===== src/rtl/alu_addsub_seq.sv =====
// -----------------------------------------------------------------------------
// alu_addsub_seq
//
// Sequential add/sub/logic unit. Add and subtract are carried out CHUNK bits
// per clock, least-significant chunk first, with the carry held in a register
// between chunks, so a WIDTH-bit add costs WIDTH/CHUNK cycles but only needs a
// CHUNK-bit adder. Bitwise ops (and/or/xor) finish on the first CALC cycle.
//
// Operands and opcode are captured on the accepting edge; the input pins are
// don't-care after that. All result flags are written together on entry to
// DONE, so partial chunk sums never reach the outputs.
//
// Optional feature (compile-time macro):
//   ALU_ADDSUB_SAT_EN - add/sub results that overflow as signed values are
//                       clamped to the most positive / most negative value.
//                       Without it the wrapped WIDTH-bit result is returned.
//
// Parameters:
//   WIDTH  operand/result width, multiple of CHUNK, at least 8
//   CHUNK  bits handled per add/sub iteration (at least 2)
//
// Ports:
//   clk_in    clock, rising edge
//   rst_in    synchronous active-high reset
//   start_in  request, honoured only in IDLE or DONE
//   op_in     000 add, 001 sub, 010 and, 011 or, 100 xor, others add
//   A_in      operand A
//   B_in      operand B
//   S_out     result, held until the next result is written
//   C_out     carry out of MSB (sub: 1 = no borrow), 0 for logic ops
//   uerr_out  unsigned error (C_out xor sub), 0 for logic ops
//   ovf_out   signed overflow, 0 for logic ops
//   zero_out  S_out == 0
//   busy_out  high while calculating
//   done_out  one-cycle pulse while in DONE
// -----------------------------------------------------------------------------
module alu_addsub_seq #(
    parameter int unsigned WIDTH = 32,
    parameter int unsigned CHUNK = 8
) (
    input  logic             clk_in,
    input  logic             rst_in,
    input  logic             start_in,
    input  logic [2:0]       op_in,
    input  logic [WIDTH-1:0] A_in,
    input  logic [WIDTH-1:0] B_in,
    output logic [WIDTH-1:0] S_out,
    output logic             C_out,
    output logic             uerr_out,
    output logic             ovf_out,
    output logic             zero_out,
    output logic             busy_out,
    output logic             done_out
);

    localparam int unsigned N  = WIDTH / CHUNK;
    localparam int unsigned CW = (N > 1) ? $clog2(N) : 1;
    localparam logic [CW-1:0] LAST_CHUNK = CW'(N - 1);

    localparam logic [2:0] OP_SUB = 3'b001;
    localparam logic [2:0] OP_AND = 3'b010;
    localparam logic [2:0] OP_OR  = 3'b011;
    localparam logic [2:0] OP_XOR = 3'b100;

    typedef enum logic [1:0] {
        StIdle,
        StCalc,
        StDone
    } state_t;

    state_t state_q;

    logic [WIDTH-1:0] a_q;
    logic [WIDTH-1:0] b_q;      // already inverted for subtract
    logic [2:0]       op_q;
    logic             carry_q;
    logic [CW-1:0]    cnt_q;
    logic [WIDTH-1:0] acc_q;    // low chunks of the sum built so far

    // Decode of the incoming request
    logic start_sub;

    // Decode of the captured opcode
    logic is_sub;
    logic is_logic;

    // Current chunk datapath
    logic [CHUNK-1:0] a_chunk;
    logic [CHUNK-1:0] b_chunk;
    logic [CHUNK:0]   chunk_sum;
    logic             msb_cin;
    logic             arith_ovf;
    logic [WIDTH-1:0] arith_word;
    logic [WIDTH-1:0] final_arith;
    logic [WIDTH-1:0] logic_word;
    logic             last_step;

    // Values written to the outputs on entry to DONE
    logic [WIDTH-1:0] res_word;
    logic             res_c;
    logic             res_uerr;
    logic             res_ovf;

    always_comb begin
        start_sub = (op_in == OP_SUB);
        is_sub    = (op_q == OP_SUB);
        is_logic  = (op_q == OP_AND) || (op_q == OP_OR) || (op_q == OP_XOR);

        a_chunk   = a_q[cnt_q*CHUNK +: CHUNK];
        b_chunk   = b_q[cnt_q*CHUNK +: CHUNK];
        chunk_sum = {1'b0, a_chunk} + {1'b0, b_chunk} + {{CHUNK{1'b0}}, carry_q};

        // sum bit = a ^ b ^ cin, so the carry into the top bit falls out of the
        // sum without a second adder. Only meaningful on the last chunk.
        msb_cin   = chunk_sum[CHUNK-1] ^ a_chunk[CHUNK-1] ^ b_chunk[CHUNK-1];
        arith_ovf = msb_cin ^ chunk_sum[CHUNK];

        arith_word = acc_q;
        arith_word[cnt_q*CHUNK +: CHUNK] = chunk_sum[CHUNK-1:0];

`ifdef ALU_ADDSUB_SAT_EN
        // Wrapped sign 1 means the true result was too positive, and vice versa
        if (arith_ovf) begin
            if (arith_word[WIDTH-1]) begin
                final_arith = {1'b0, {(WIDTH-1){1'b1}}};
            end else begin
                final_arith = {1'b1, {(WIDTH-1){1'b0}}};
            end
        end else begin
            final_arith = arith_word;
        end
`else
        final_arith = arith_word;
`endif

        unique case (op_q)
            OP_AND:  logic_word = a_q & b_q;
            OP_OR:   logic_word = a_q | b_q;
            OP_XOR:  logic_word = a_q ^ b_q;
            default: logic_word = '0;
        endcase

        last_step = is_logic || (cnt_q == LAST_CHUNK);

        if (is_logic) begin
            res_word = logic_word;
            res_c    = 1'b0;
            res_uerr = 1'b0;
            res_ovf  = 1'b0;
        end else begin
            res_word = final_arith;
            res_c    = chunk_sum[CHUNK];
            res_uerr = chunk_sum[CHUNK] ^ is_sub;
            res_ovf  = arith_ovf;
        end
    end

    always_ff @(posedge clk_in) begin
        if (rst_in) begin
            state_q  <= StIdle;
            a_q      <= '0;
            b_q      <= '0;
            op_q     <= '0;
            carry_q  <= 1'b0;
            cnt_q    <= '0;
            acc_q    <= '0;
            S_out    <= '0;
            C_out    <= 1'b0;
            uerr_out <= 1'b0;
            ovf_out  <= 1'b0;
            zero_out <= 1'b1;
            busy_out <= 1'b0;
            done_out <= 1'b0;
        end else begin
            unique case (state_q)
                StIdle, StDone: begin
                    done_out <= 1'b0;
                    if (start_in) begin
                        state_q  <= StCalc;
                        busy_out <= 1'b1;
                        a_q      <= A_in;
                        b_q      <= B_in ^ {WIDTH{start_sub}};
                        op_q     <= op_in;
                        carry_q  <= start_sub;   // +1 completes two's complement
                        cnt_q    <= '0;
                        acc_q    <= '0;
                    end else begin
                        state_q  <= StIdle;
                        busy_out <= 1'b0;
                    end
                end
                StCalc: begin
                    if (last_step) begin
                        state_q  <= StDone;
                        busy_out <= 1'b0;
                        done_out <= 1'b1;
                        S_out    <= res_word;
                        C_out    <= res_c;
                        uerr_out <= res_uerr;
                        ovf_out  <= res_ovf;
                        zero_out <= (res_word == '0);
                    end else begin
                        acc_q   <= arith_word;
                        carry_q <= chunk_sum[CHUNK];
                        cnt_q   <= cnt_q + CW'(1);
                    end
                end
                default: begin
                    state_q  <= StIdle;
                    busy_out <= 1'b0;
                    done_out <= 1'b0;
                end
            endcase
        end
    end

endmodule


===== config.mk =====
export PLATFORM = asap7
export DESIGN_NAME = alu_addsub_seq
export DESIGN_NICKNAME = d
export VERILOG_FILES = /design/src/rtl/alu_addsub_seq.sv
export SDC_FILE = /design/constraint.sdc
export NUM_CORES = 1
export LEC_CHECK = 0
export BUFFER_PORTS_ARGS = -buffer_cell BUFx2_ASAP7_75t_R
export CAP_MARGIN = 20
export CORE_ASPECT_RATIO = 1.75
export CORE_UTILIZATION = 30
export CORNER = BC
export DETAILED_ROUTE_END_ITERATION = 10
export PLACE_DENSITY = 0.61
export SYNTH_ARGS = -nofsm -noshare
export SYNTH_HDL_FRONTEND = slang
export SYNTH_SLANG_ARGS = --single-unit

===== constraint.sdc =====
# times in ps, capacitances in fF
create_clock -name clk_in -period 490 [get_ports clk_in]
set_input_delay 98 -clock clk_in [delete_from_list [all_inputs] [get_ports clk_in]]
set_output_delay 98 -clock clk_in [all_outputs]
set_load 2 [all_outputs]

===== asap7_excerpts/config.mk =====
# From asap7/config.mk (excerpt)
# A value set with ?= is a default, which the design's own settings replace.
export DONT_USE_CELLS          = *x1p*_ASAP7* *xp*_ASAP7*
export DONT_USE_CELLS          += SDF* ICG*
export PLACE_DENSITY ?= 0.60
export MIN_ROUTING_LAYER       ?= M2
export MIN_CLK_ROUTING_LAYER   ?= M4
export MAX_ROUTING_LAYER       ?= M7

===== asap7_excerpts/tech.lef =====
# From asap7/lef/asap7_tech_1x_201209.lef (excerpt)
LAYER M2
  TYPE ROUTING ;
  DIRECTION HORIZONTAL ;
  WIDTH 0.018 ;
  PITCH 0.045 0.036 ;
END M2
LAYER M3
  TYPE ROUTING ;
  DIRECTION VERTICAL ;
  PITCH 0.036 ;
  WIDTH 0.018 ;
END M3
LAYER M4
  TYPE ROUTING ;
  DIRECTION HORIZONTAL ;
  PITCH 0.048 ;
  WIDTH 0.024 ;
END M4
LAYER M5
  TYPE ROUTING ;
  DIRECTION VERTICAL ;
  PITCH 0.048 ;
  WIDTH 0.024 ;
END M5
LAYER M6
  TYPE ROUTING ;
  DIRECTION HORIZONTAL ;
  PITCH 0.064 ;
  WIDTH 0.032 ;
END M6
LAYER M7
  TYPE ROUTING ;
  DIRECTION VERTICAL ;
  PITCH 0.064 ;
  WIDTH 0.032 ;
  TYPE ROUTING ;
  DIRECTION VERTICAL ;
END M7
# From asap7/lef/asap7sc7p5t_28_R_1x_220121a.lef (excerpt)
SITE asap7sc7p5t
  CLASS CORE ;
  SIZE 0.054 BY 0.270 ;
END asap7sc7p5t

===== asap7_excerpts/setRC.tcl =====
# From asap7/setRC.tcl (excerpt)
# kohm/um and fF/um, for estimates until the routed wires are extracted.
set_layer_rc -layer M2 -resistance 4.62311E-02 -capacitance 1.84542E-01
set_layer_rc -layer M3 -resistance 3.63251E-02 -capacitance 1.53955E-01
set_layer_rc -layer M4 -resistance 2.03083E-02 -capacitance 1.89434E-01
set_layer_rc -layer M5 -resistance 1.93005E-02 -capacitance 1.71593E-01
set_layer_rc -layer M6 -resistance 1.18619E-02 -capacitance 1.76146E-01
set_layer_rc -layer M7 -resistance 1.25311E-02 -capacitance 1.47030E-01
set_wire_rc -signal -resistance 3.23151E-02 -capacitance 1.73323E-01
set_wire_rc -clock -resistance 5.13971E-02 -capacitance 1.44549E-01

===== asap7_excerpts/cells.lib =====
/* Parts of the Liberty data used for synthesis and timing (excerpt, values as in the source). It
   holds, for a selection of cell families, the type with the most total area after synthesis of run
   1. It also covers part of the worst setup path after synthesis of run 1. Delay tables are given
   for some arcs of that path. Where several tables fit an arc's edges, the slowest sets its delay;
   tables that set no delay on this path are left out. Units and nominal conditions, the same in
   each file, are given once. Everything else is left out. */
/* asap7/lib/NLDM/asap7sc7p5t_INVBUF_RVT_FF_nldm_220122.lib.gz */
library (asap7sc7p5t_INVBUF_RVT_FF_nldm_211120) {
  delay_model : table_lookup;
  capacitive_load_unit (1,ff);
  leakage_power_unit : "1pW";
  time_unit : "1ps";
  voltage_unit : "1V";
  input_threshold_pct_fall : 50;
  input_threshold_pct_rise : 50;
  nom_temperature : 0;
  nom_voltage : 0.77;
  output_threshold_pct_fall : 50;
  output_threshold_pct_rise : 50;
  slew_lower_threshold_pct_fall : 10;
  slew_lower_threshold_pct_rise : 10;
  slew_upper_threshold_pct_fall : 90;
  slew_upper_threshold_pct_rise : 90;
  operating_conditions (PVT_0P77V_0C) {
    process : 1;
    temperature : 0;
    voltage : 0.77;
  }
  lu_table_template (delay_template_7x7_x1) {
    variable_1 : input_net_transition;
    variable_2 : total_output_net_capacitance;
  }
  cell (BUFx3_ASAP7_75t_R) {
    area : 0.08748;
    pin (Y) {
      direction : output;
      function : "A";
      timing () {
        related_pin : "A";
        timing_sense : positive_unate;
        timing_type : combinational;
        cell_rise (delay_template_7x7_x1) {
          index_1 ("5, 10, 20, 40, 80, 160, 320");
          index_2 ("1.44, 2.88, 5.76, 11.52, 23.04, 46.08, 92.16");
          values ( \
            "11.5991, 13.2707, 16.1685, 21.4832, 31.7658, 52.1587, 92.8633", \
            "13.1278, 14.7776, 17.6644, 22.9715, 33.2555, 53.6453, 94.3518", \
            "15.8255, 17.495, 20.3944, 25.6585, 35.9459, 56.3511, 97.0527", \
            "19.397, 21.1285, 24.0605, 29.4169, 39.6587, 60.0748, 100.767", \
            "24.01, 25.8579, 28.8689, 34.2457, 44.549, 64.9698, 105.804", \
            "29.7434, 31.8028, 35.0564, 40.4207, 50.6544, 71.1613, 111.883", \
            "36.184, 38.5544, 42.1955, 48.0169, 58.3653, 78.6883, 119.356" \
          );
        }
      }
    }
    pin (A) {
      direction : input;
      capacitance : 0.693513;
    }
  }
}
/* asap7/lib/NLDM/asap7sc7p5t_OA_RVT_FF_nldm_211120.lib.gz */
library (asap7sc7p5t_OA_RVT_FF_nldm_211120) {
  lu_table_template (delay_template_7x7_x1) {
    variable_1 : input_net_transition;
    variable_2 : total_output_net_capacitance;
  }
  cell (OA211x2_ASAP7_75t_R) {
    area : 0.11664;
    leakage_power () {
      value : 109.87;
    }
    pin (Y) {
      direction : output;
      function : "(A1 * B * C) + (A2 * B * C)";
    }
    pin (A1) {
      direction : input;
      capacitance : 0.541166;
    }
    pin (A2) {
      direction : input;
      capacitance : 0.570419;
    }
    pin (B) {
      direction : input;
      capacitance : 0.437017;
    }
    pin (C) {
      direction : input;
      capacitance : 0.447261;
    }
  }
  cell (OA21x2_ASAP7_75t_R) {
    area : 0.10206;
    pin (Y) {
      direction : output;
      function : "(A1 * B) + (A2 * B)";
      timing () {
        related_pin : "B";
        timing_sense : positive_unate;
        timing_type : combinational;
        when : "(A1 * !A2)";
        cell_rise (delay_template_7x7_x1) {
          index_1 ("5, 10, 20, 40, 80, 160, 320");
          index_2 ("1.44, 2.88, 5.76, 11.52, 23.04, 46.08, 92.16");
          values ( \
            "16.2206, 18.7715, 23.1502, 31.1067, 46.4611, 76.8978, 137.659", \
            "17.1387, 19.688, 24.067, 32.0298, 47.3849, 77.8255, 138.587", \
            "18.9316, 21.4773, 25.8598, 33.8223, 49.1643, 79.6105, 140.368", \
            "21.713, 24.3251, 28.7729, 36.8195, 52.1936, 82.6403, 143.418", \
            "25.7161, 28.3808, 32.8934, 40.9589, 56.4464, 86.9932, 147.727", \
            "31.0501, 33.8855, 38.5195, 46.6284, 62.1785, 92.6434, 153.608", \
            "37.5161, 40.666, 45.6937, 54.1401, 69.7116, 100.244, 161.192" \
          );
        }
      }
    }
    pin (A1) {
      direction : input;
      capacitance : 0.618357;
    }
    pin (A2) {
      direction : input;
      capacitance : 0.64849;
    }
    pin (B) {
      direction : input;
      capacitance : 0.636321;
    }
  }
}
/* asap7/lib/NLDM/asap7sc7p5t_SIMPLE_RVT_FF_nldm_211120.lib.gz */
library (asap7sc7p5t_SIMPLE_RVT_FF_nldm_250407) {
  lu_table_template (delay_template_7x7) {
    variable_1 : input_net_transition;
    variable_2 : total_output_net_capacitance;
  }
  cell (AND3x1_ASAP7_75t_R) {
    area : 0.08748;
    pin (Y) {
      direction : output;
      function : "(A * B * C)";
      timing () {
        related_pin : "C";
        timing_sense : positive_unate;
        timing_type : combinational;
        cell_rise (delay_template_7x7) {
          index_1 ("5, 10, 20, 40, 80, 160, 320");
          index_2 ("0.72, 1.44, 2.88, 5.76, 11.52, 23.04, 46.08");
          values ( \
            "17.1344, 19.7394, 24.1915, 32.1907, 47.435, 77.6336, 137.918", \
            "17.804, 20.4043, 24.8589, 32.8505, 48.1122, 78.3154, 138.603", \
            "19.0026, 21.6116, 26.0782, 34.0846, 49.3432, 79.5548, 139.834", \
            "20.7297, 23.4116, 27.9541, 36.0842, 51.4143, 81.6178, 141.896", \
            "23.4045, 26.1564, 30.7353, 38.9204, 54.353, 84.6764, 144.965", \
            "27.0181, 29.9648, 34.7576, 43.1155, 58.604, 88.9535, 149.403", \
            "31.4445, 34.7351, 39.9432, 48.6956, 64.5387, 95.1238, 155.654" \
          );
        }
      }
    }
    pin (A) {
      direction : input;
      capacitance : 0.653322;
    }
    pin (B) {
      direction : input;
      capacitance : 0.612447;
    }
    pin (C) {
      direction : input;
      capacitance : 0.645417;
    }
  }
  cell (NAND2x1_ASAP7_75t_R) {
    area : 0.08748;
    cell_leakage_power : 73.0228;
    leakage_power () {
      value : 73.0228;
    }
    pin (Y) {
      direction : output;
      function : "(!A) + (!B)";
    }
    pin (A) {
      direction : input;
      capacitance : 1.07898;
    }
    pin (B) {
      direction : input;
      capacitance : 1.08055;
    }
  }
  cell (XNOR2x2_ASAP7_75t_R) {
    area : 0.16038;
    cell_leakage_power : 154.365;
    leakage_power () {
      value : 154.365;
    }
    pin (Y) {
      direction : output;
      function : "(A * B) + (!A * !B)";
    }
    pin (A) {
      direction : input;
      capacitance : 1.08224;
    }
    pin (B) {
      direction : input;
      capacitance : 1.01434;
    }
  }
}
/* asap7/lib/NLDM/asap7sc7p5t_SEQ_RVT_FF_nldm_220123.lib */
library (asap7sc7p5t_SEQ_RVT_FF_nldm_220123) {
  cell (DFFHQNx1_ASAP7_75t_R) {
    area : 0.2916;
    leakage_power () {
      value : 150.698;
    }
    pin (QN) {
      direction : output;
      function : "IQN";
    }
    pin (CLK) {
      direction : input;
      capacitance : 0.52201;
    }
    pin (D) {
      direction : input;
      capacitance : 0.62135;
    }
    ff (IQN,IQNN) {
      clocked_on : "CLK";
      next_state : "!D";
    }
  }
}

* After elaboration in Yosys (flattened, before gate mapping)
Cells that the tools add are included. W data, S select, Z words.
Storage, ports and cells: register bits after elaboration 142, input port bits 70, output and inout port bits 38, word-level logic and storage cells 74
Cells by class: add/subtract/negate cells 4, eq/ne operators 11, shifts and indexed selects 4, mux-type cells 21, bitwise logic cells 9, reductions and logical operators 11
Operators with widths (number):
- $mux W32 | 3
- $pmux W32 S3 | 1
- $pmux W32 S2 | 1
- $shiftx A32 B6 Y8 | 2
- $xor A32 B32 Y32 | 2
- $neg A5 Y34 | 1
- $shift A8 B34 Y32 const A | 1
- $shiftx A8 B34 Y32 | 1
- $and A32 B32 Y32 | 1
- $bwmux W32 | 1
- $logic_not A32 Y1 | 1
- $or A32 B32 Y32 | 1
- $add A8 B8 Y9 | 1
- $add A9 B1 Y9 | 1
- $mux W1 | 8
- $pmux W2 S2 | 2
- $eq A3 B1 Y1 const B | 2
- $eq A3 B2 Y1 const B | 2
- $mux W2 | 3
- $ne A2 B2 Y1 const B | 3
- $eq A2 B2 Y1 const B | 2
- $pmux W1 S2 | 2
- $reduce_and A2 Y1 | 2
- $reduce_or A2 Y1 | 2
- other kinds (9) | 14

* Logic depth before layout (Yosys ltp)
Gate-level depths: netlist of run 1.
depth in word-level cells 7, depth in mapped cells 20, depth with buffers taken out 15

* Least setup slack after synthesis of run 1
No wires, ideal clock.
path kind flip-flop to flip-flop, start point register cnt_q[1], end point register zero_out, setup time 15.1 ps, arrival 486.2 ps, data required time 474.9 ps, path slack -11.4 ps, cell stages (with the launch flop) 21, path buffers 5, clock period less this slack 501.4 ps, path through DFFHQNx1 -> BUFx6f -> BUFx2 -> BUFx3 -> BUFx2 -> NAND2x1 -> OA211x2 -> AO21x1 -> FAx1 -> INVx1 -> FAx1 -> BUFx2 -> AND3x1 -> AO221x1 -> OA211x2 -> OA21x2 -> AND5x1 -> AND5x1 -> AND5x1 -> AND5x1 -> AO31x2
On the way: cells in the longest elaborated chain, start to end 7, elaborated cells on any way between the ends 13, classes of those cells add/sub: 3; eq/ne: 1; shift: 4; mux: 2; reduce/logical: 3
Ends and longest elaborated chain:
- from (decl) | line 77 | logic [CW-1:0] cnt_q;
- from (signal assigned) | line 205 | cnt_q <= cnt_q + CW'(1);
- $shiftx A32 B6 Y8, on equally long branches | line 109, 110
- $add A8 B8 Y9 | line 111 | chunk_sum = {1'b0, a_chunk} + {1'b0, b_chunk} + {{CHUNK{1'b0}}, carry_q};
- $add A9 B1 Y9 | line 111
- $shiftx A8 B34 Y32 | line 119 | arith_word[cnt_q*CHUNK +: CHUNK] = chunk_sum[CHUNK-1:0];
- $bwmux W32 | line 119
- $mux W32 | line 145 | if (is_logic) begin
- $logic_not A32 Y1 | line 201 | zero_out <= (res_word == '0);
- to (signal assigned) | line 201
- to (decl) | line 51 | output logic zero_out,
Parallel ways exist; a longest one is shown, timed or not. A chain may end at the register's enable or synchronous reset.

* Worst setup path in the final report of run 1
Same ends and word-level chain as after synthesis.

* Cells and area after synthesis of run 1, for the excerpt's cell types
Instances and area:
- DFFHQNx1 | number 140, total area 40.824 um^2
- OA211x2 | number 125, total area 14.580 um^2
- XNOR2x2 | number 69, total area 11.066 um^2
- NAND2x1 | number 112, total area 9.798 um^2
- AND3x1 | number 27, total area 2.362 um^2
- OA21x2 | number 20, total area 2.041 um^2
- BUFx3 | number 4, total area 0.350 um^2
- types not in the excerpt (37) | number 491, total area 52.269 um^2
- all cells | number 988, total area 133.290 um^2

* Cell delays on the worst setup path before layout of run 1
No wires, ideal clock.
Start of the path: path kind flip-flop to flip-flop, launch clock arrival 0.0 ps
Arc by arc:
- DFFHQNx1 | arc CLK->QN, edges rise->rise, input slew 0.0 ps, fanout 1, load capacitance 1.33 fF, arc delay 35.1 ps
- BUFx6f | arc A->Y, edges rise->rise, input slew 16.7 ps, fanout 10, load capacitance 9.89 fF, arc delay 18.2 ps
- BUFx2 | arc A->Y, edges rise->rise, input slew 13.5 ps, fanout 10, load capacitance 7.29 fF, arc delay 23.8 ps
- BUFx3 | arc A->Y, edges rise->rise, input slew 24.5 ps, fanout 10, load capacitance 6.87 fF, arc delay 22.2 ps
- BUFx2 | arc A->Y, edges rise->rise, input slew 17.1 ps, fanout 10, load capacitance 7.17 fF, arc delay 24.6 ps
- NAND2x1 | arc A->Y, edges rise->fall, input slew 24.2 ps, fanout 1, load capacitance 0.43 fF, arc delay 7.1 ps
- OA211x2 | arc B->Y, edges fall->fall, input slew 9.9 ps, fanout 1, load capacitance 0.63 fF, arc delay 25.5 ps
- AO21x1 | arc B->Y, edges fall->fall, input slew 9.2 ps, fanout 1, load capacitance 2.24 fF, arc delay 20.2 ps
- FAx1 | arc B->CON, edges fall->rise, input slew 14.5 ps, fanout 5, load capacitance 4.69 fF, arc delay 38.4 ps
- INVx1 | arc A->Y, edges rise->fall, input slew 68.2 ps, fanout 1, load capacitance 1.65 fF, arc delay 16.5 ps
- FAx1 | arc CI->SN, edges fall->rise, input slew 21.6 ps, fanout 1, load capacitance 0.58 fF, arc delay 27.8 ps
- BUFx2 | arc A->Y, edges rise->rise, input slew 24.4 ps, fanout 7, load capacitance 6.14 fF, arc delay 24.8 ps
- AND3x1 | arc C->Y, edges rise->rise, input slew 21.4 ps, fanout 1, load capacitance 0.53 fF, arc delay 18.4 ps
- AO221x1 | arc C->Y, edges rise->rise, input slew 8.4 ps, fanout 1, load capacitance 0.45 fF, arc delay 13.7 ps
- OA211x2 | arc C->Y, edges rise->rise, input slew 8.3 ps, fanout 2, load capacitance 1.72 fF, arc delay 21.2 ps
- OA21x2 | arc B->Y, edges rise->rise, input slew 11.2 ps, fanout 1, load capacitance 0.52 fF, arc delay 15.7 ps
- AND5x1 | arc C->Y, edges rise->rise, input slew 6.2 ps, fanout 1, load capacitance 0.56 fF, arc delay 27.9 ps
- AND5x1 | arc E->Y, edges rise->rise, input slew 11.4 ps, fanout 1, load capacitance 0.52 fF, arc delay 29.6 ps
- AND5x1 | arc D->Y, edges rise->rise, input slew 11.2 ps, fanout 1, load capacitance 0.52 fF, arc delay 29.3 ps
- AND5x1 | arc C->Y, edges rise->rise, input slew 11.2 ps, fanout 1, load capacitance 1.15 fF, arc delay 30.3 ps
- AO31x2 | arc A3->Y, edges rise->rise, input slew 14.8 ps, fanout 1, load capacitance 0.62 fF, arc delay 15.7 ps
At the end point: arrival 486.2 ps, data required time 474.9 ps, path slack -11.4 ps

==> flow_summary.yaml, run 1 <==
critical_path:
  max_stage_delay_ps: 57
  endpoint_kind: "flop"
  crit_top_cell: "BUFx3"
  worstSetupPathType: "reg2reg"
  path_max_fanout: 40
  crit_family: "simple AND/OR/NAND/NOR gates"
  slowest_stage: "DFFHQNx1"
  crit_chain: "BUFx3 > BUFx3 > AND2x2 > AO211x2 > AO221x1 > AO22x1 > OR5x1 > AND3x1 > NAND2x1 > AND4x1 > AND5x1 > AO31x2"
  r2r_end: "zero_out"
  rr_worst_depth: 12
  cp-start-kind: "flop"
  crit_required_ps: 540
  r2r_start: "cnt_q[1]"
  reg2reg_setup_slack_ps: 42
  crit_arrival_ps: 498
  cp.depth: 12
  worst-path-buf-inv: 2
route:
  via_per_inst: 7.550
  first_iter_violations: 235
  wl_m4_um: 259
  wl_um: 3436
  m2Wirelength_um: 1324
  drc: 0
  num_vias: 9604
  ant_nets: 0
  drt_pass1_iterations: 4
  routed-wl-m3_um: 1755
  wl_per_cell_um: 2.701
power_and_ir_drop:
  p_leak_nw: 99.51
  ir_worst_vdd_mv: 4.028
  p_switching_uw: 463.8
  total_power_mw: 1.591
  powerDensity_nw_per_um2: 10560
  power_frac_comb_pct: 25.9
  p_seq_share_pct: 32.2
  p_int_mw: 1.127
  sw_frac_of_total_pct: 29.15
  pwr-share-clk_pct: 41.9
cells_and_area:
  diodes: 0
  final-seq-area_um2: 40.82
  areaGrowthSynthToFinish_pct: 13.03
  drive_above_1_share_pct: 48.69
  multi_input_area_um2: 82.67
  layout.nets: 1127
  nFillCells: 2008
  stdcell_count: 1272
floorplan:
  ios: 108
  die-area_um2: 535.9
  core-area_um2: 437.2
  num_rows: 102
  dieHeight_um: 29.88
  fp.dieW_um: 17.93
  initial_core_util_pct: 30.49
cts:
  cts.sinks: 140
  h-tree-depth: 4
  cts_root_buffer: "BUFx8"
  cts_resized: 0
  cts_hold_buf: 0
  cts_tree: "done"
  cts_buffers: 17
  insertion_delay_ps: 65
  clkTransAtPathRegs_ps: 11
  clk_path_buf_depth: 2
place:
  routabilityCongestion: 0.5864
  dpl.hpwl_um: 2691
  portBuffers: 107
  dp_cells: 1237
global_routing:
  grt_pass1_vias: 8576
  overflow: 0
  grt_pass1_wl_um: 5053
  grt_max_degree: 66
  grt_usage_pct: 7.652
logic_synthesis:
  seq_area_frac_synth_pct: 30.63
  syn_inst: 988
  synth_compound_area_share_pct: 30.58
  synth_area_leader_cell: "DFFHQNx1"
  avgSynthCellArea_um2: 0.1349
  ys_top_cells_by_count: "DFFHQNx1, OA211x2, NAND2x1, BUFx2, XNOR2x2"
  yosys.area_share.simple_pct: 19.74
  async_flop_share_pct: 0
  synth_cell_type_count: 44
  synthAdderAreaFrac_pct: 2.866
  synth-seq-cells: 140
  synth.most_common_cell: "DFFHQNx1"
  synth_top_area_share_pct: 30.63
  ys_warn_count: 1
  synth_fp_nets: 1060
  synth_top_flop_cell: "DFFHQNx1"
  synthesis.area_um2: 133.3
  synthXorXnorAreaFrac_pct: 8.784
  synth.top_cells.by_area: "DFFHQNx1, OA211x2, XNOR2x2, NAND2x1, BUFx2"
  synth_comb_area_leader: "compound AO/OA/AOI/OAI gates"
hold_path:
  hp-start: "acc_q[10]"
  hold_depth: 1
  holdPathEnd: "acc_q[10]"
  hold_path.class: "reg2reg"
timing:
  max_slew_margin_pct: 46.46
  final.period_utilization_pct: 91.44
  worst_pin_slew_ps: 171.3
  drv_slew: 0
  fmax_mhz: 2232
  setup_viol: 0
  hold_viol: 0
  fin_crit_ps: 448.1
  rsz0062_at_grt: "false"
  clock_skew_ps: 10.45
  fin_tns_setup_ps: 0
status:
  status: "finished clean"
flow_run:
  max-cap-violations: 0
==> registers in the layout, summed over array words and instances, names as in the netlist <==
register	flops
S_out	32
op_q	3
a_q	32
cnt_q	2
state_q	2
acc_q	31
uerr_out	1
zero_out	1
C_out	1
carry_q	1
b_q	32
ovf_out	1
done_out	1
==> power groups by stage <==
| stage | Combinational [mW] | Sequential, mW | Clock (mW) |
|---|---|---|---|
| global placement | 0.402 | 0.525 | 0 |
| finish | 0.412 | 0.513 | 0.667 |
| CTS | 0.409 | 0.513 | 0.671 |
| detailed placement | 0.404 | 0.525 | 0 |
| floorplan | 0.353 | 0.515 | 0 |
| global route | 0.426 | 0.515 | 0.687 |
==> cells in the final DEF, fill, tap and decap left out, types with 5 or more instances in the layout <==
cell,n
AND2x2,45
AND3x1,27
AND4x1,10
AND5x1,11
AO211x2,20
AO21x1,27
AO221x1,12
AO22x1,9
AO32x1,10
AOI211x1,18
AOI21x1,9
BUFx16f,16
BUFx2,108
BUFx3,25
DFFHQNx1,140
INVx1,61
MAJx2,26
NAND2x1,111
NOR2x1,17
OA211x2,125
OA21x2,20
OA22x2,10
OAI21x1,13
OAI22x1,25
OR2x2,20
OR3x1,29
OR4x1,5
XNOR2x2,69
==> repair_timing <==
| action | CTS | global route |
|---|---|---|
| setup buffers | 3 | 0 |
| endpoints found under the setup margin | 1 | 0 |
| hold endpoints to repair | 0 | 0 |
==> metrics by stage <==
| stage | instance area, µm² | hold WS, ps | utilization [%] | setup WS [ps] |
|---|---|---|---|---|
| after global routing | 150.7 | 35.92 | 34.46 | 38.65 |
| after detailed placement | 142.3 | 34.91 | 32.54 | 0.04186 |
| after CTS | 150.7 | 35.10 | 34.46 | 57.47 |
| after global placement | 142.3 | 34.60 | 32.54 | 4.870 |
| final | 150.7 | 35.31 | 34.46 | 41.95 |
| after floorplan | 133.3 | 33.75 | - | 0.7629 |
==> logic make-up (layout without fill, tap and decap cells) <==
family	count (synthesis)	in the layout
flops	140	140
xor+xnor	73	73
simple gates	288	288
compound gates	310	310
fa+ha+maj	28	28
buf+inv	149	229
==> area by class of cell <==
cell class | instances | area share [%]
Inverter | 63 | 1.858
Multi-Input combinational cell | 699 | 54.87
Clock buffer | 24 | 4.907
Clock inverter | 8 | 0.4936
Sequential cell | 140 | 27.10
Timing Repair Buffer | 134 | 6.823
Tap cell | 204 | 3.949
==> worst max path at each step <==
stage | from | to
final | cnt_q[1] | zero_out
after CTS | cnt_q[1] | zero_out
after global placement | cnt_q[1] | zero_out
after global routing | cnt_q[1] | zero_out
after detailed placement | cnt_q[1] | zero_out
after floorplan | cnt_q[1] | zero_out
==> per-layer routing <==
layer / share of wire (%) / vias up / global-route usage (%)
M4: 7.5 / 80 / 2.105
M2: 39 / 5373 / 16.61
M3: 51 / 457 / 16.09
M7: 0 / - / 0
M5: 2.8 / 0 / 2.275
M1: - / 3694 / -
M6: 0 / 0 / 0
No activity file was read; power rests on OpenSTA's default activity.
==> run 2, diff against run 1 <==
--- a/config.mk
+++ b/config.mk
@@ -11,7 +11,6 @@
 export CORE_UTILIZATION = 30
 export CORNER = BC
 export DETAILED_ROUTE_END_ITERATION = 10
-export PLACE_DENSITY = 0.61
 export SYNTH_ARGS = -nofsm -noshare
 export SYNTH_HDL_FRONTEND = slang
 export SYNTH_SLANG_ARGS = --single-unit
==> constraint.sdc (replaced) <==
# times in ps, capacitances in fF
create_clock -name clk_in -period 365 [get_ports clk_in]
set_input_delay 73 -clock clk_in [delete_from_list [all_inputs] [get_ports clk_in]]
set_output_delay 73 -clock clk_in [all_outputs]
set_load 2 [all_outputs]
==> flow_summary.yaml, run 2 (same netlist as run 1, synthesis figures left out) <==
flow_run:
  max-cap-violations: 0
global_routing:
  grt_pass1_wl_um: 5220
  grt_usage_pct: 7.887
  overflow: 0
  grt_max_degree: 85
  grt_pass1_vias: 8883
place:
  routabilityCongestion: 0.5961
  dp_cells: 1334
  portBuffers: 107
  dpl.hpwl_um: 2845
power_and_ir_drop:
  powerDensity_nw_per_um2: 13720
  total_power_mw: 2.198
  p_leak_nw: 112.5
  ir_worst_vdd_mv: 4.770
route:
  drc: 0
  first_iter_violations: 225
  num_vias: 10026
  ant_nets: 0
  via_per_inst: 7.318
  wl_per_cell_um: 2.584
  wl_um: 3540
  drt_pass1_iterations: 4
timing:
  setup_ws_ps: -39.79
  worst_pin_slew_ps: 177.6
  hold_viol: 0
  final.period_utilization_pct: 110.9
  setup_viol: 2
  fin_tns_setup_ps: -43.59
  rsz0062_at_grt: "true"
  fmax_mhz: 2470
  fin_crit_ps: 404.8
  clock_skew_ps: 6.396
  max_slew_margin_pct: 44.50
  drv_slew: 0
critical_path:
  crit_arrival_ps: 454
  crit_required_ps: 414
  max_stage_delay_ps: 41
  slowest_stage: "DFFHQNx1"
  worstSetupPathType: "reg2reg"
  endpoint_kind: "flop"
  crit_top_cell: "AND5x1"
  worst-path-buf-inv: 3
  cp-start-kind: "flop"
  crit_chain: "BUFx6f > NAND2x2 > OA211x2 > AO21x2 > FAx1 > INVx1 > FAx1 > BUFx3 > AND3x1 > AO21x1 > AO32x1 > OA21x2 > AND5x1 > AND5x1 > AND5x1 > AND5x1 > AO31x2"
  crit_family: "simple AND/OR/NAND/NOR gates"
  path_max_fanout: 5
cells_and_area:
  layout_common_cells: "DFFHQNx1, OA211x2, BUFx3"
  areaGrowthSynthToFinish_pct: 20.16
  layout.nets: 1225
  mostFrequentLayoutCell: "DFFHQNx1"
  multi_input_area_um2: 83.08
  top_regs: "S_out: 32 flops, a_q: 32 flops, b_q: 32 flops"
  diodes: 0
  final-seq-area_um2: 40.82
  nFillCells: 2083
  stdcell_count: 1370
  drive_above_1_share_pct: 53.52
cts:
  insertion_delay_ps: 62
  h-tree-depth: 4
  cts_root_buffer: "BUFx8"
  cts.sinks: 140
  cts_hold_buf: 0
  clkTransAtPathRegs_ps: 11
  cts_tree: "done"
  clk_path_buf_depth: 2
  cts_buffers: 17
floorplan:
  num_rows: 102
  ios: 108
  core-area_um2: 437.2
  initial_core_util_pct: 30.49
  dieHeight_um: 29.88
  die-area_um2: 535.9
  fp.dieW_um: 17.93
status:
  failed_checks: "setup timing"
  status: "finished, violations left"
hold_path:
  hold_path.class: "in2reg"
[run 2: changes by cell type in the layout (fill, tap and decap cells not counted), moves of 2 or more]
cell     previous run  this run
AO22x2              1         3
BUFx3              25       112
BUFx6f              2         8
AND2x4              4         9
BUFx12              3         1
AND2x2             45        40
BUFx4f              0         3
BUFx2             108       110
BUFx12f             0         2
AO22x1              9         7
[run 2: area by class of cell]
class                   instances  share of cell area [%]
clock buffers                  24                   4.442
clock inverters                 8                  0.4916
inverters                      63                   1.757
multi-input cells             699                   51.87
flip-flops and latches        140                   25.49
well taps                     204                   3.714
repair buffers                232                   12.23
[run 2: repair_timing]
item                       in CTS  in global routing
setup endpoints to repair       3                  3
setup buffers                   0                  2
gates cloned                    0                  2
resized for setup               8                  8
pin swaps                       4                 11
[run 2: path summary, 6_finish.rpt]
check / from / endpoint / slack [ps] / depth (start not counted)
setup / recovery: cnt_q[1] / zero_out / -40 / 17
hold / removal: A_in[28] / a_q[28] / 31 / 2
setup reg to reg: cnt_q[1] / zero_out / -40 / 17
hold reg to reg: acc_q[22] / acc_q[22] / 35 / 1
[run 2: worst register-to-register path, stage by stage (launching register included)]
cell	delay (ps)
DFFHQNx1	41
BUFx6f	18
NAND2x2	6
OA211x2	27
AO21x2	21
FAx1	22
INVx1	15
FAx1	30
BUFx3	20
AND3x1	18
AO21x1	11
AO32x1	20
OA21x2	18
AND5x1	30
AND5x1	27
AND5x1	27
AND5x1	29
AO31x2	16
[run 2: power breakdown]
group	switching (mW)	internal, mW	total, mW
registers	0.0468	0.636	0.683
clock network	0.295	0.575	0.869
logic	0.302	0.344	0.646
[run 2: metal layers]
metal / wire [µm] / up-vias / share of wire [%] / GRT usage (%)
M7: 0 / - / 0 / 0
M6: 0 / 0 / 0 / 0
M5: 75 / 2 / 2.1 / 2.053
M4: 226 / 56 / 6.4 / 1.631
M3: 1889 / 507 / 53 / 17.31
M2: 1348 / 5571 / 38 / 17.01
M1: - / 3890 / - / -
[run 2: per-stage QoR]
| step | utilization [%] | hold WS, ps | setup slack (ps) | cell area, µm² |
|---|---|---|---|---|
| after floorplan | - | 33.67 | -97.57 | 134.0 |
| after global placement | 34.60 | 34.98 | -38.92 | 151.3 |
| after detailed placement | 34.60 | 34.90 | -39.51 | 151.3 |
| after CTS | 36.50 | 27.80 | -40.14 | 159.6 |
| after global routing | 36.63 | 29.22 | -48.02 | 160.2 |
| final | 36.63 | 31.19 | -39.79 | 160.2 |
==> run 3, diff against run 2 <==
--- a/config.mk
+++ b/config.mk
@@ -11,6 +11,7 @@
 export CORE_UTILIZATION = 30
 export CORNER = BC
 export DETAILED_ROUTE_END_ITERATION = 10
+export SETUP_SLACK_MARGIN = 30.0
 export SYNTH_ARGS = -nofsm -noshare
 export SYNTH_HDL_FRONTEND = slang
 export SYNTH_SLANG_ARGS = --single-unit
==> constraint.sdc (replaced) <==
# times in ps, capacitances in fF
create_clock -name clk_in -period 500 [get_ports clk_in]
set_input_delay 100 -clock clk_in [delete_from_list [all_inputs] [get_ports clk_in]]
set_output_delay 100 -clock clk_in [all_outputs]
set_load 2 [all_outputs]
==> flow_summary.yaml, run 3 (same netlist as run 1, synthesis figures left out) <==
status:
  status: "finished clean"
route:
  wl_per_cell_um: 2.687
  ant_nets: 0
  first_iter_violations: 201
  wl_um: 3402
  num_vias: 9446
  drc: 0
  drt_pass1_iterations: 4
  via_per_inst: 7.461
timing:
  final.period_utilization_pct: 90.50
  drv_slew: 0
  fin_tns_setup_ps: 0
  max_slew_margin_pct: 49.32
  fin_crit_ps: 452.5
  hold_viol: 0
  rsz0062_at_grt: "false"
  fmax_mhz: 2210
  clock_skew_ps: 6.711
  setup_viol: 0
  setup_ws_ps: 47.49
  worst_pin_slew_ps: 162.2
critical_path:
  worst-path-buf-inv: 2
  cp-start-kind: "flop"
  crit_required_ps: 548
  worstSetupPathType: "reg2reg"
  endpoint_kind: "flop"
  path_max_fanout: 46
  slowest_stage: "DFFHQNx1"
  max_stage_delay_ps: 63
  crit_chain: "BUFx6f > AND2x2 > AO211x2 > NAND2x1 > FAx1 > BUFx3 > AND3x1 > AO221x1 > OA211x2 > OA21x2 > AND5x1 > AND5x1 > AND5x1 > AND5x1 > AO31x2"
  crit_family: "simple AND/OR/NAND/NOR gates"
  crit_arrival_ps: 501
  crit_top_cell: "AND5x1"
global_routing:
  grt_pass1_vias: 8426
  overflow: 0
  grt_usage_pct: 7.611
  grt_max_degree: 65
  grt_pass1_wl_um: 5052
cts:
  cts_resized: 0
  clkTransAtPathRegs_ps: 10
  h-tree-depth: 4
  post-cts-setup-buffers: 3
  insertion_delay_ps: 61
  clk_path_buf_depth: 2
  cts_hold_buf: 0
  cts.sinks: 140
  cts_root_buffer: "BUFx8"
  cts_tree: "done"
  cts_buffers: 17
hold_path:
  hold_path.class: "reg2reg"
place:
  dp_cells: 1231
  routabilityCongestion: 0.5816
  dp_slack_ps: 2.070
  dpl.hpwl_um: 2685
  portBuffers: 107
power_and_ir_drop:
  p_leak_nw: 98.88
  ir_worst_vdd_mv: 3.294
  powerDensity_nw_per_um2: 10210
cells_and_area:
  drive_above_1_share_pct: 48.49
  layout_common_cells: "DFFHQNx1, OA211x2, NAND2x1"
  nFillCells: 1987
  areaGrowthSynthToFinish_pct: 12.50
  diodes: 0
  layout.nets: 1121
  stdcell_count: 1266
  top_regs: "S_out: 32 flops, a_q: 32 flops, b_q: 32 flops"
  mostFrequentLayoutCell: "DFFHQNx1"
floorplan:
  initial_core_util_pct: 30.49
  fp.dieW_um: 17.93
  ios: 108
  core-area_um2: 437.2
  die-area_um2: 535.9
  dieHeight_um: 29.88
  num_rows: 102
flow_run:
  max-cap-violations: 0
## run 3: final timing paths
check           start  slack, ps  cells past startpoint       end
max          cnt_q[1]         47                     15  zero_out
min          acc_q[7]         35                      1  acc_q[7]
max reg2reg  cnt_q[1]         47                     15  zero_out
min reg2reg  acc_q[7]         35                      1  acc_q[7]
## run 3: layer usage
| metal | wire (µm) | vias up | share of wire [%] | track usage [%] |
|---|---|---|---|---|
| M3 | 1752 | 424 | 51 | 15.86 |
| M5 | 86 | 0 | 2.5 | 2.215 |
| M6 | 0 | 0 | 0 | 0 |
| M4 | 247 | 45 | 7.3 | 1.944 |
| M7 | 0 | - | 0 | 0 |
| M2 | 1315 | 5295 | 39 | 16.88 |
| M1 | - | 3682 | - | - |
## run 3: report_power, final
group	switching, mW	internal, mW	total [mW]
Combinational	0.200	0.199	0.399
Sequential	0.0385	0.464	0.503
Clock	0.214	0.415	0.629
Total	0.452	1.08	1.53
## run 3: through the flow
step / total power, mW / hold slack (ps) / cell area, µm² / util [%]
after floorplan: 0.8517 / 33.75 / 133.9 / -
after global placement: 0.9067 / 34.55 / 141.9 / 32.45
after detailed placement: 0.9077 / 34.74 / 141.9 / 32.45
after CTS: 1.537 / 35.35 / 150.0 / 34.30
after global routing: 1.568 / 36.01 / 150.0 / 34.30
final: 1.531 / 35.39 / 150.0 / 34.30
## run 3: area by class of cell
type	count	area, µm²	share of cell area, %
Clock buffer	23	6.998	4.667
Clock inverter	9	0.8311	0.5542
Inverter	63	2.814	1.877
Multi-Input combinational cell	699	82.67	55.13
Sequential cell	140	40.82	27.22
Tap cell	204	5.949	3.967
Timing Repair Buffer	128	9.871	6.582
